`config.mk`:
```
export PLATFORM = ihp-sg13g2
export DESIGN_NAME = vect_lane_serializer_flat
export DESIGN_NICKNAME = d
export VERILOG_FILES = /design/src/rtl/vect_lane_serializer_if.sv /design/src/rtl/vect_lane_serializer.sv /design/src/flat_wrapper.sv
export SDC_FILE = /design/constraint.sdc
export NUM_CORES = 1
export LEC_CHECK = 0
export BUFFER_PORTS_ARGS = -buffer_cell sg13g2_buf_4
export CAP_MARGIN = 30
export CORE_AREA = 20 20 195 198
export CTS_CLUSTER_DIAMETER = 150
export DETAILED_ROUTE_END_ITERATION = 12
export DIE_AREA = 0 0 215 218
export GPL_TIMING_DRIVEN = 0
export HOLD_SLACK_MARGIN = 0.05
export PLACE_DENSITY = 0.86
export SLEW_MARGIN = 5
export SYNTH_ARGS = -nofsm -noshare
export SYNTH_HDL_FRONTEND = slang
export SYNTH_SLANG_ARGS = --single-unit
```
`constraint.sdc`:
```
create_clock -name clk -period 16.3 [get_ports clk]
set_clock_uncertainty 0.1 [all_clocks]
set_input_delay 4.075 -clock clk [delete_from_list [all_inputs] [get_ports clk]]
set_output_delay 4.075 -clock clk [all_outputs]
set_load 0.05 [all_outputs]
```
`src/rtl/vect_lane_serializer_if.sv`:
```
// vect_lane_serializer_if: vector-in / beat-out handshake bundle for the lane serializer.
interface vect_lane_serializer_if #(
    parameter int N  = 24,
    parameter int M  = 6,
    parameter int AW = 16
);
    logic           vec_valid;
    logic           vec_ready;
    logic [N*M-1:0] vec_data;
    logic [AW-1:0]  vec_addr;
    logic [M-1:0]   vec_mask;
    logic           out_valid;
    logic           out_ready;
    logic [N-1:0]   out_data;
    logic [AW-1:0]  out_addr;
    logic           out_last;
    logic           busy;
    modport master (
        output vec_valid, vec_data, vec_addr, vec_mask, out_ready,
        input  vec_ready, out_valid, out_data, out_addr, out_last, busy
    );
    modport slave (
        input  vec_valid, vec_data, vec_addr, vec_mask, out_ready,
        output vec_ready, out_valid, out_data, out_addr, out_last, busy
    );
endinterface

```
`src/rtl/vect_lane_serializer.sv`:
```
// vect_lane_serializer: drains a masked M-lane vector into N-bit beats, one enabled lane
// per beat, each tagged with base address + lane index.
module vect_lane_serializer #(
    parameter int N  = 24,
    parameter int M  = 6,
    parameter int AW = 16
) (
    input logic clk,
    input logic rst,
    vect_lane_serializer_if.slave bus
);
    localparam int IW = $clog2(M);
    typedef enum logic {IDLE, SEND} state_t;
    state_t         state_q, state_d;
    logic [N*M-1:0] data_q, data_d;
    logic [AW-1:0]  base_q, base_d;
    logic [M-1:0]   mask_q, mask_d;
    logic [IW-1:0]  idx_q, idx_d;
    logic [N-1:0]   out_data_q, out_data_d;
    logic [AW-1:0]  out_addr_q, out_addr_d;
    logic           out_last_q, out_last_d;
    logic           acc, adv, fin, load;
    logic [IW:0]    from;
    logic [IW-1:0]  nidx;
    logic [N*M-1:0] sel_data;
    logic [AW-1:0]  sel_base;
    logic [M-1:0]   sel_mask;
    // One search serves both a fresh vector (from lane 0) and advancing past the current lane.
    always_comb begin
        acc      = state_q == IDLE && bus.vec_valid && |bus.vec_mask;
        adv      = state_q == SEND && bus.out_ready && !out_last_q;
        fin      = state_q == SEND && bus.out_ready && out_last_q;
        load     = acc || adv;
        sel_data = acc ? bus.vec_data : data_q;
        sel_base = acc ? bus.vec_addr : base_q;
        sel_mask = acc ? bus.vec_mask : mask_q;
        from     = acc ? '0 : {1'b0, idx_q} + 1'b1;
        nidx     = '0;
        for (int i = M - 1; i >= 0; i--)
            if (sel_mask[i] && i >= int'(from)) nidx = IW'(i);
        state_d    = acc ? SEND : fin ? IDLE : state_q;
        data_d     = sel_data;
        base_d     = sel_base;
        mask_d     = sel_mask;
        idx_d      = load ? nidx : idx_q;
        out_data_d = load ? sel_data[nidx*N +: N] : fin ? '0 : out_data_q;
        out_addr_d = load ? sel_base + AW'(nidx) : fin ? '0 : out_addr_q;
        out_last_d = load ? ~|((sel_mask >> nidx) >> 1) : fin ? 1'b0 : out_last_q;
    end
    always_ff @(posedge clk or posedge rst) begin
        if (rst) begin
            state_q    <= IDLE;
            data_q     <= '0;
            base_q     <= '0;
            mask_q     <= '0;
            idx_q      <= '0;
            out_data_q <= '0;
            out_addr_q <= '0;
            out_last_q <= 1'b0;
        end else begin
            state_q    <= state_d;
            data_q     <= data_d;
            base_q     <= base_d;
            mask_q     <= mask_d;
            idx_q      <= idx_d;
            out_data_q <= out_data_d;
            out_addr_q <= out_addr_d;
            out_last_q <= out_last_d;
        end
    end
    assign bus.vec_ready = state_q == IDLE;
    assign bus.out_valid = state_q == SEND;
    assign bus.busy      = state_q == SEND;
    assign bus.out_data  = out_data_q;
    assign bus.out_addr  = out_addr_q;
    assign bus.out_last  = out_last_q;
endmodule

```
`src/flat_wrapper.sv`:
```
// flat-port wrapper written by rule: the top's interface ports become plain ports
module vect_lane_serializer_flat 
#(
    parameter int N  = 24,
    parameter int M  = 6,
    parameter int AW = 16
)
  (clk, rst, bus_vec_valid, bus_vec_data, bus_vec_addr, bus_vec_mask, bus_out_ready, bus_vec_ready, bus_out_valid, bus_out_data, bus_out_addr, bus_out_last, bus_busy);
  vect_lane_serializer_if #(.N(N), .M(M), .AW(AW)) bus_i ();
  input logic clk;
  input logic rst;
  input wire logic [$bits(bus_i.vec_valid)-1:0] bus_vec_valid;
  input wire logic [$bits(bus_i.vec_data)-1:0] bus_vec_data;
  input wire logic [$bits(bus_i.vec_addr)-1:0] bus_vec_addr;
  input wire logic [$bits(bus_i.vec_mask)-1:0] bus_vec_mask;
  input wire logic [$bits(bus_i.out_ready)-1:0] bus_out_ready;
  output wire logic [$bits(bus_i.vec_ready)-1:0] bus_vec_ready;
  output wire logic [$bits(bus_i.out_valid)-1:0] bus_out_valid;
  output wire logic [$bits(bus_i.out_data)-1:0] bus_out_data;
  output wire logic [$bits(bus_i.out_addr)-1:0] bus_out_addr;
  output wire logic [$bits(bus_i.out_last)-1:0] bus_out_last;
  output wire logic [$bits(bus_i.busy)-1:0] bus_busy;
  assign bus_i.vec_valid = bus_vec_valid;
  assign bus_i.vec_data = bus_vec_data;
  assign bus_i.vec_addr = bus_vec_addr;
  assign bus_i.vec_mask = bus_vec_mask;
  assign bus_i.out_ready = bus_out_ready;
  assign bus_vec_ready = bus_i.vec_ready;
  assign bus_out_valid = bus_i.out_valid;
  assign bus_out_data = bus_i.out_data;
  assign bus_out_addr = bus_i.out_addr;
  assign bus_out_last = bus_i.out_last;
  assign bus_busy = bus_i.busy;
  vect_lane_serializer #(.N(N), .M(M), .AW(AW)) u_core (.clk(clk), .rst(rst), .bus(bus_i));
endmodule
```
==> results of run 1 <==
==> synthesized netlist by cell type <==
cell             number
sg13g2_nor2_1        10
sg13g2_nor2b_1        6
sg13g2_nor4_2         3
sg13g2_and2_1        10
sg13g2_a221oi_1       3
sg13g2_nand4_1        7
sg13g2_or3_1          2
sg13g2_nor3_1         2
sg13g2_a21o_1        11
sg13g2_nand2b_1       4
sg13g2_buf_16         2
sg13g2_inv_1         13
sg13g2_buf_1         23
sg13g2_buf_2          9
sg13g2_buf_8         10
sg13g2_or2_1          6
sg13g2_dfrbpq_1     210
sg13g2_nand2_1       72
sg13g2_nand3b_1       3
sg13g2_a21oi_2        2
sg13g2_nand2b_2       1
sg13g2_nand3_1       11
sg13g2_a22oi_1       35
sg13g2_mux4_1        24
sg13g2_xnor2_1        6
sg13g2_mux2_1       184
sg13g2_o21ai_1       31
sg13g2_nand2_2        2
sg13g2_buf_4          9
sg13g2_nor2_2         2
sg13g2_or4_1          4
sg13g2_a21oi_1       20
sg13g2_and4_1         2
==> worst max-delay path by stage <==
stage               startpoint                                 end  slack, ps  cells after the start
2_1_floorplan              rst          u_core.base_q[0]$_DFF_PP0_       8360                      1
3_3_place_gp               rst        u_core.data_q[106]$_DFF_PP0_       7060                      2
3_5_place_dp     bus_vec_valid  u_core.bus.out_data[8]$_DFFE_PP0P_       9510                     16
4_1_cts          bus_vec_valid  u_core.bus.out_data[8]$_DFFE_PP0P_       9800                     16
5_1_grt        bus_vec_mask[4]  u_core.bus.out_data[8]$_DFFE_PP0P_       9640                     16
6_report       bus_vec_mask[4]  u_core.bus.out_data[8]$_DFFE_PP0P_       9790                     16
==> metrics by stage <==
step / setup slack, ps / hold WS, ps / utilization (%) / total power [mW] / instance area, um^2
global route: 9640 / 207 / 75.2 / 2.58 / 22900
global placement: 7060 / 175 / 68.6 / 2.01 / 20900
CTS: 9800 / 191 / 75.2 / 2.49 / 22900
finish: 9790 / 190 / 75.2 / 2.49 / 22900
floorplan: 8360 / 200 / - / 1.78 / 17800
detailed placement: 9510 / 182 / 70.5 / 2.05 / 21400
==> layout make-up <==
cell class / count / share of cell area [%]
buffer: 53 / 3.09
sequential: 210 / 45.0
multi-input combinational: 463 / 29.3
clock buffer: 34 / 6.27
timing repair buffer: 291 / 16.0
inverter: 13 / 0.310
==> power breakdown <==
part / internal (mW) / switching, mW
combinational: 0.489 / 0.464
clock: 0.279 / 0.149
sequential: 1.05 / 0.0587
==> logic make-up after synthesis <==
family,Yosys count,share of synthesized area [%]
AO/OA/AOI/OAI,102,5.94
XOR/XNOR,6,0.490
multiplexers,208,23.9
buffers and inverters,66,4.37
AND/OR/NAND/NOR,147,7.32
flip-flops,210,57.9
==> state kept, by name, indices dropped and copies added (netlist names) <==
signal and flops:
u_core.base_q 16, u_core.bus.busy 1, u_core.bus.out_addr 16, u_core.bus.out_data 24, u_core.mask_q 5, u_core.data_q 144
u_core.idx_q 3, u_core.bus.out_last 1
==> metal layers <==
layer,vias to the layer above,part of all wire [%]
Metal1,3511,-
Metal2,3354,51
Metal3,192,46
Metal4,2,3.5
Metal5,-,0.015
==> critical path, stage by stage <==
cell            delay (ps)
sg13g2_buf_4            70
sg13g2_nor2_1           70
sg13g2_a21oi_1          90
sg13g2_buf_4           140
sg13g2_buf_8            90
sg13g2_buf_1           240
sg13g2_buf_8           160
sg13g2_buf_1           240
sg13g2_buf_8           150
sg13g2_buf_1           230
sg13g2_buf_2           190
sg13g2_buf_1           290
sg13g2_mux2_1          240
sg13g2_mux2_1          140
sg13g2_a22oi_1         100
sg13g2_nand2_1          70
==> flow_results.org, run 1 <==
** Detailed routing
- Detailed routing placed a total of 1430 um of wire on Metal4.
- DRC violation count after routing :: 0
- Routed WL per cell :: 38.9 um
- After detailed routing, the number of vias per cell comes to 6.63.
- The count of nets left with antenna violations once routing finished came out at 0.
- DRC violation total after the first TritonRoute iteration :: 372
- Vias :: 7059
- Iteration count of the initial detailed-routing pass :: 5
- For this block, wires on Metal2 add up to 20900 um.
- Metal3 WL post-DR :: 19000 um
- After detailed routing, the total wire length is 41400 um.

** Final layout
- Summing all multi-input logic gate instances after layout gives 6700 um^2.
- Non-filler cells, final :: 1064
- Net total in the final layout :: 1234
- Most frequent cells in the layout :: 222 x sg13g2_buf_4, 210 x sg13g2_dfrbpq_1, 184 x sg13g2_mux2_1, 101 x sg13g2_buf_1, 72 x sg13g2_nand2_1
- In the final layout, the share of cells above drive strength 1 is 27.0%.
- The library cell used most frequently in the layout, excluding fill and tap cells, is sg13g2_buf_4.
- Registers take 10300 um^2.
- Compared with the post-synthesis result, the final layout area differs by 28.7%.
- Counting the fill cells in the layout gives 1145.
- Number of diodes added for antenna fixing :: 0

** Clock tree
- Once the clock tree was built, the resizer swapped 0 gates to a different size.
- Count of hold buffers inserted by post-cts repair :: 0
- Insertion delay to the later sink of the worst-skew pair :: 300 ps
- After clock tree synthesis, the clock-pin slew on the worst setup and hold paths is 30 ps.
- Setup fix buffers added after clock tree synthesis :: 0
- The tree is rooted in a sg13g2_buf_8.
- TritonCTS created 32 clock buffers.
- The clock passes through at most 3 buffers.
- H-tree level count :: 2
- Counting every sink on the clock net gives 210.
- TritonCTS built the clock tree.

** Setup path
- The setup path with the least slack is of type in -> reg.
- Launch instance of the worst register-to-register path :: u_core.bus.busy$_DFFE_PP0P_
- Along the worst path, the maximum fanout reaches 8.
- Data on the critical path arrives at its endpoint at 6590 ps.
- Data on the critical path is required at its endpoint by 16380 ps.
- The endpoint identified for the worst register-to-register timing path is u_core.bus.out_data[8]$_DFFE_PP0P_.
- Endpoint type of the worst setup path :: flop
- Logic depth of the worst register-to-register path :: 15
- Worst-case register-to-register setup slack :: 13340 ps
- The worst setup path is launched from a primary input.

** STA
- Number of failing setup endpoints in the final timing report :: 0
- Relative slew margins :: 82.9%
- Final-report hold violation count :: 0
- Upper clock frequency limit :: 154 MHz
- Of the available clock period, the critical path in the final layout requires 39.9%.
- Setup repair after global routing left no endpoint under its margin.
- Final critical path time including I/O delays and setup :: 6510 ps
- Pins over their fanout limit :: 0
- Pin slew with the least headroom to its limit :: 430 ps
- For the final routed database, the setup TNS stands at 0 ps.
- Final Max Slew Viols :: 0

** Floorplan
- The die is 218 um tall.
- The floorplan step defined a core boundary enclosing 30400 um^2.
- The die covers 46900 um^2.
- Initial standard-cell utilization of the core :: 58.5%
- Site Rows :: 46
- Well tap count :: 0
- The die is 215 um wide.
- Top-level port count :: 214

** Synthesis
- The synthesized design contains 210 register bits.
- Synthesized area divided by synthesized cell count :: 24.0 um^2
- Synthesis produced a netlist with a net count of 909.
- For this run, the number of Yosys warnings is 1.
- After synthesis the cells add up to 17800 um^2.
- In this run, distinct cell masters in the synthesized netlist total 33.
- Sequential element share of the synthesized area :: 57.9%
- Yosys attributes the largest share of cell area to sg13g2_dfrbpq_1 58%, sg13g2_mux2_1 19%, sg13g2_mux4_1 5.1%.
- After technology mapping, the gate count stands at 739.
- Cell taking the most area after synthesis :: sg13g2_dfrbpq_1
- The top cell type by area accounts for 57.9% of the synthesized area.

** Global route
- Grt Metal4 use :: 0.493%
- GRT Util Overall :: 11.6%
- For this run, global-route usage on Metal2 was measured as 27.7%.
- Metal3 demand-to-capacity share in global routing :: 19.1%
- Maximum number of pins on one net before global-route repair :: 9
- The number of global-route vias before repair is 7719.
- First-pass GRT wire length :: 60700 um
- Remaining global-route overflow :: 0
- The layer flagged by global routing as most heavily used is Metal2.
- Number of antenna violations at the first check in global routing :: 0

** Worst hold path
- WHS Endpoint :: u_core.bus.out_addr[7]$_DFFE_PP0P_
- Counting instances, the worst hold path has a depth of 2.
- The worst hold path belongs to the class reg -> reg.
- In this run the most critical hold path is launched from u_core.bus.out_addr[7]$_DFFE_PP0P_.

** Place
- DP Wirelength :: 33100 um
- Final weighted congestion of routability-driven global placement :: 0.552
- In this run the tool buffered the top-level ports with 213 buffer cells.
- Cells after DPL :: 1030

** Flow run
- Maximum Capacitance Violations :: 0

** Pwr
- Power Dens Cells :: 109 nW/um^2
- The worst-case IR drop observed on VDD is 1.13 mV.
- For this design the static power due to leakage is 694 nW.

** Status
- The run finished with clean final reports.
Note: power is estimated with default switching activity, not from simulation.
==> inputs of run 2 (changes only) <==
Settings changed: CORE_AREA 20 20 195 198 to 20 20 210 213, DIE_AREA 0 0 215 218 to 0 0 230 233, PLACE_DENSITY 0.86 to 0.78.
Clock period 16.3 ns to 5.76 ns, I/O delays scaled along.
==> flow_results.org, run 2 (synthesis results as in run 1) <==
** Clock tree
- Sink count of the clock tree :: 210
- Clock-pin slew was measured on the worst setup and hold paths at 30 ps.
- H-tree level count :: 2
- Root buffer cell :: sg13g2_buf_8
- The number of hold buffers added after CTS was 0.
- In this run, post-CTS repair resized a total of 0 instances.
- The later pin in the worst-skew pair is clocked with a latency of 300 ps.
- Clock tree synthesis inserted a total of 32 buffers.
- TritonCTS clock tree :: built
- Clock Tree Buf Depth :: 3
- Buffers added to address setup during post-CTS repair amount to 0.

** Worst hold path
- Type of the tightest min-delay check :: reg -> reg
- Worst hold path cell count :: 2

** Final layout
- Leaving out fill and tap cells, the most frequent cells in the layout are 222 x sg13g2_buf_4, 210 x sg13g2_dfrbpq_1, 184 x sg13g2_mux2_1, 102 x sg13g2_buf_1, 72 x sg13g2_nand2_1.
- Layout area overhead :: 28.7%
- The register with the most flip-flops in the layout has 144 of them.
- The number of antenna diodes in the final layout is 0.
- Once layout is complete, the utilization of the core stands at 63.8%.
- The post-route netlist has 26.9% of its cells at a drive strength greater than 1.
- Leaving out fill and tap cells, the most frequent cell in the layout is sg13g2_buf_4.
- More flip-flops sit in one register than any other, and that register is u_core.data_q.
- Filler instances :: 1667
- Net total in the final layout :: 1235

** Global route
- After global routing the overflow that remains totals 0.
- Number of global-route vias before repair :: 7738
- Maximum number of pins on one net before global-route repair :: 9
- Number of antenna violations at the first check in global routing :: 0
- In the global route stage, overall resource usage came out at 10.1%.
- First-pass GRT wire length :: 60300 um

** STA
- The final max-slew violation count is 0.
- The number of endpoints with negative hold slack in the final report is 0.
- After layout, the worst setup slack is 1920 ps.
- After layout, the worst path uses 66.6% of the clock period.
- Number of failing setup endpoints in the final timing report :: 0
- Upper clock frequency limit :: 261 MHz
- Pin slew with the least headroom to its limit :: 435 ps
- Pins over their fanout limit :: 0
- Final critical path time including I/O delays and setup :: 3840 ps
- Setup repair after global routing left no endpoint under its margin.
- The worst pin sits at a relative slew slack of 82.7%.

** Setup path
- Endpoint type of the worst setup path :: flop
- STA puts the critical path data required time at 5830 ps.
- Type of element launching the critical path :: primary input
- Critical path class :: in -> reg
- The worst register-to-register path has a depth of 15.
- Data arrival time of the critical path :: 3910 ps
- Worst Path Max Fanout :: 8

** Detailed routing
- Dividing the detail-routed via count by the number of cells gives 6.52.
- The first detailed-routing pass ran for 4 iterations.
- Post-detailed-route count of antenna-violating nets :: 0
- Vias :: 6947
- Routed WL per cell :: 38.6 um
- For this run, design rule violations remaining after detail routing come to 0.
- The routed design has 41100 um of wire.
- For this block, the initial DRC count from the detailed router was 293.

** Flow run
- Maximum Capacitance Violations :: 0

** Pwr
- The analysis attributes to cell leakage a power of 1010 nW.
- Worst VDD drop :: 4.46 mV
- Power Dens Cells :: 307 nW/um^2

** Place
- The congestion estimate from routability-driven global placement came to 0.544.
- Quantity of I/O buffers inserted on ports :: 213
- DP Wirelength :: 33000 um
- Placement-stage worst setup slack :: 1610 ps

** Floorplan
- Die area :: 53600 um^2
- Die Height :: 233 um
- For this floorplan the total number of well-tap instances is 0.
- The core region is 35800 um^2.
- For this configuration, the core starts out at a cell density of 49.6%.
- Top-level port count :: 214
- Site Rows :: 50
- Measured along the x axis, the die boundary spans 230 um.

** Status
- Outcome :: finished, final reports clean
run 2: cell types whose count changed in the layout (fill, tap and decap cells not counted), sizes merged:
| cell | before | now |
|---|---|---|
| buf | 378 | 379 |
run 2: worst max-delay path, stage by stage:
cell and delay (ps):
sg13g2_buf_4 70, sg13g2_nor2_1 70, sg13g2_a21oi_1 90, sg13g2_buf_4 140, sg13g2_buf_8 90, sg13g2_buf_1 230, sg13g2_buf_8 150, sg13g2_buf_1 210
sg13g2_buf_8 140, sg13g2_buf_1 260, sg13g2_buf_2 180, sg13g2_buf_1 250, sg13g2_mux2_1 230, sg13g2_mux4_1 230, sg13g2_nand2_1 60, sg13g2_nand2_1 40
run 2: final timing paths:
path                                                         start                                   to  slack (ps)
worst min-delay path            u_core.bus.out_addr[3]$_DFFE_PP0P_   u_core.bus.out_addr[3]$_DFFE_PP0P_         190
min in group asynchronous                                      rst         u_core.data_q[136]$_DFF_PP0_        1580
worst min register to register  u_core.bus.out_addr[3]$_DFFE_PP0P_   u_core.bus.out_addr[3]$_DFFE_PP0P_         190
worst max-delay path                               bus_vec_mask[4]  u_core.bus.out_data[17]$_DFFE_PP0P_        1920
max in group asynchronous                                      rst           u_core.data_q[0]$_DFF_PP0_        3160
worst max register to register         u_core.bus.busy$_DFFE_PP0P_  u_core.bus.out_data[17]$_DFFE_PP0P_        2850
run 2: layout make-up:
| type | count | area [um^2] | area share [%] |
|---|---|---|---|
| Inverter | 13 | 70.8 | 0.310 |
| Buffer | 53 | 706 | 3.09 |
| Timing Repair Buffer | 292 | 3670 | 16.0 |
| Multi-Input combinational cell | 463 | 6700 | 29.3 |
| Sequential cell | 210 | 10300 | 45.0 |
| Clock buffer | 34 | 1430 | 6.27 |
run 2: report_power, final:
group	internal, mW	switching, mW
registers	2.97	0.164
logic	1.38	1.29
clock network	0.791	0.419
run 2: stage by stage:
stage | total power [mW] | cell area, um^2 | TNS (ps) | cells | hold WS, ps
6_report | 7.02 | 22900 | 0 | 1065 | 190
4_1_cts | 7.04 | 22900 | 0 | 1065 | 192
2_1_floorplan | 5.05 | 17800 | 0 | 739 | 200
3_5_place_dp | 5.82 | 21400 | 0 | 1031 | 184
5_1_grt | 7.32 | 22900 | 0 | 1065 | 211
3_3_place_gp | 5.74 | 20900 | -199130 | 952 | 181
run 2: per-layer routing:
| layer | track usage (%) | routed length [um] | up-vias |
|---|---|---|---|
| Metal1 | - | - | 3522 |
| Metal2 | 23.8 | 20900 | 3318 |
| Metal3 | 17.0 | 19200 | 105 |
| Metal4 | 0.0646 | 957 | 2 |
| Metal5 | 0 | 11 | - |
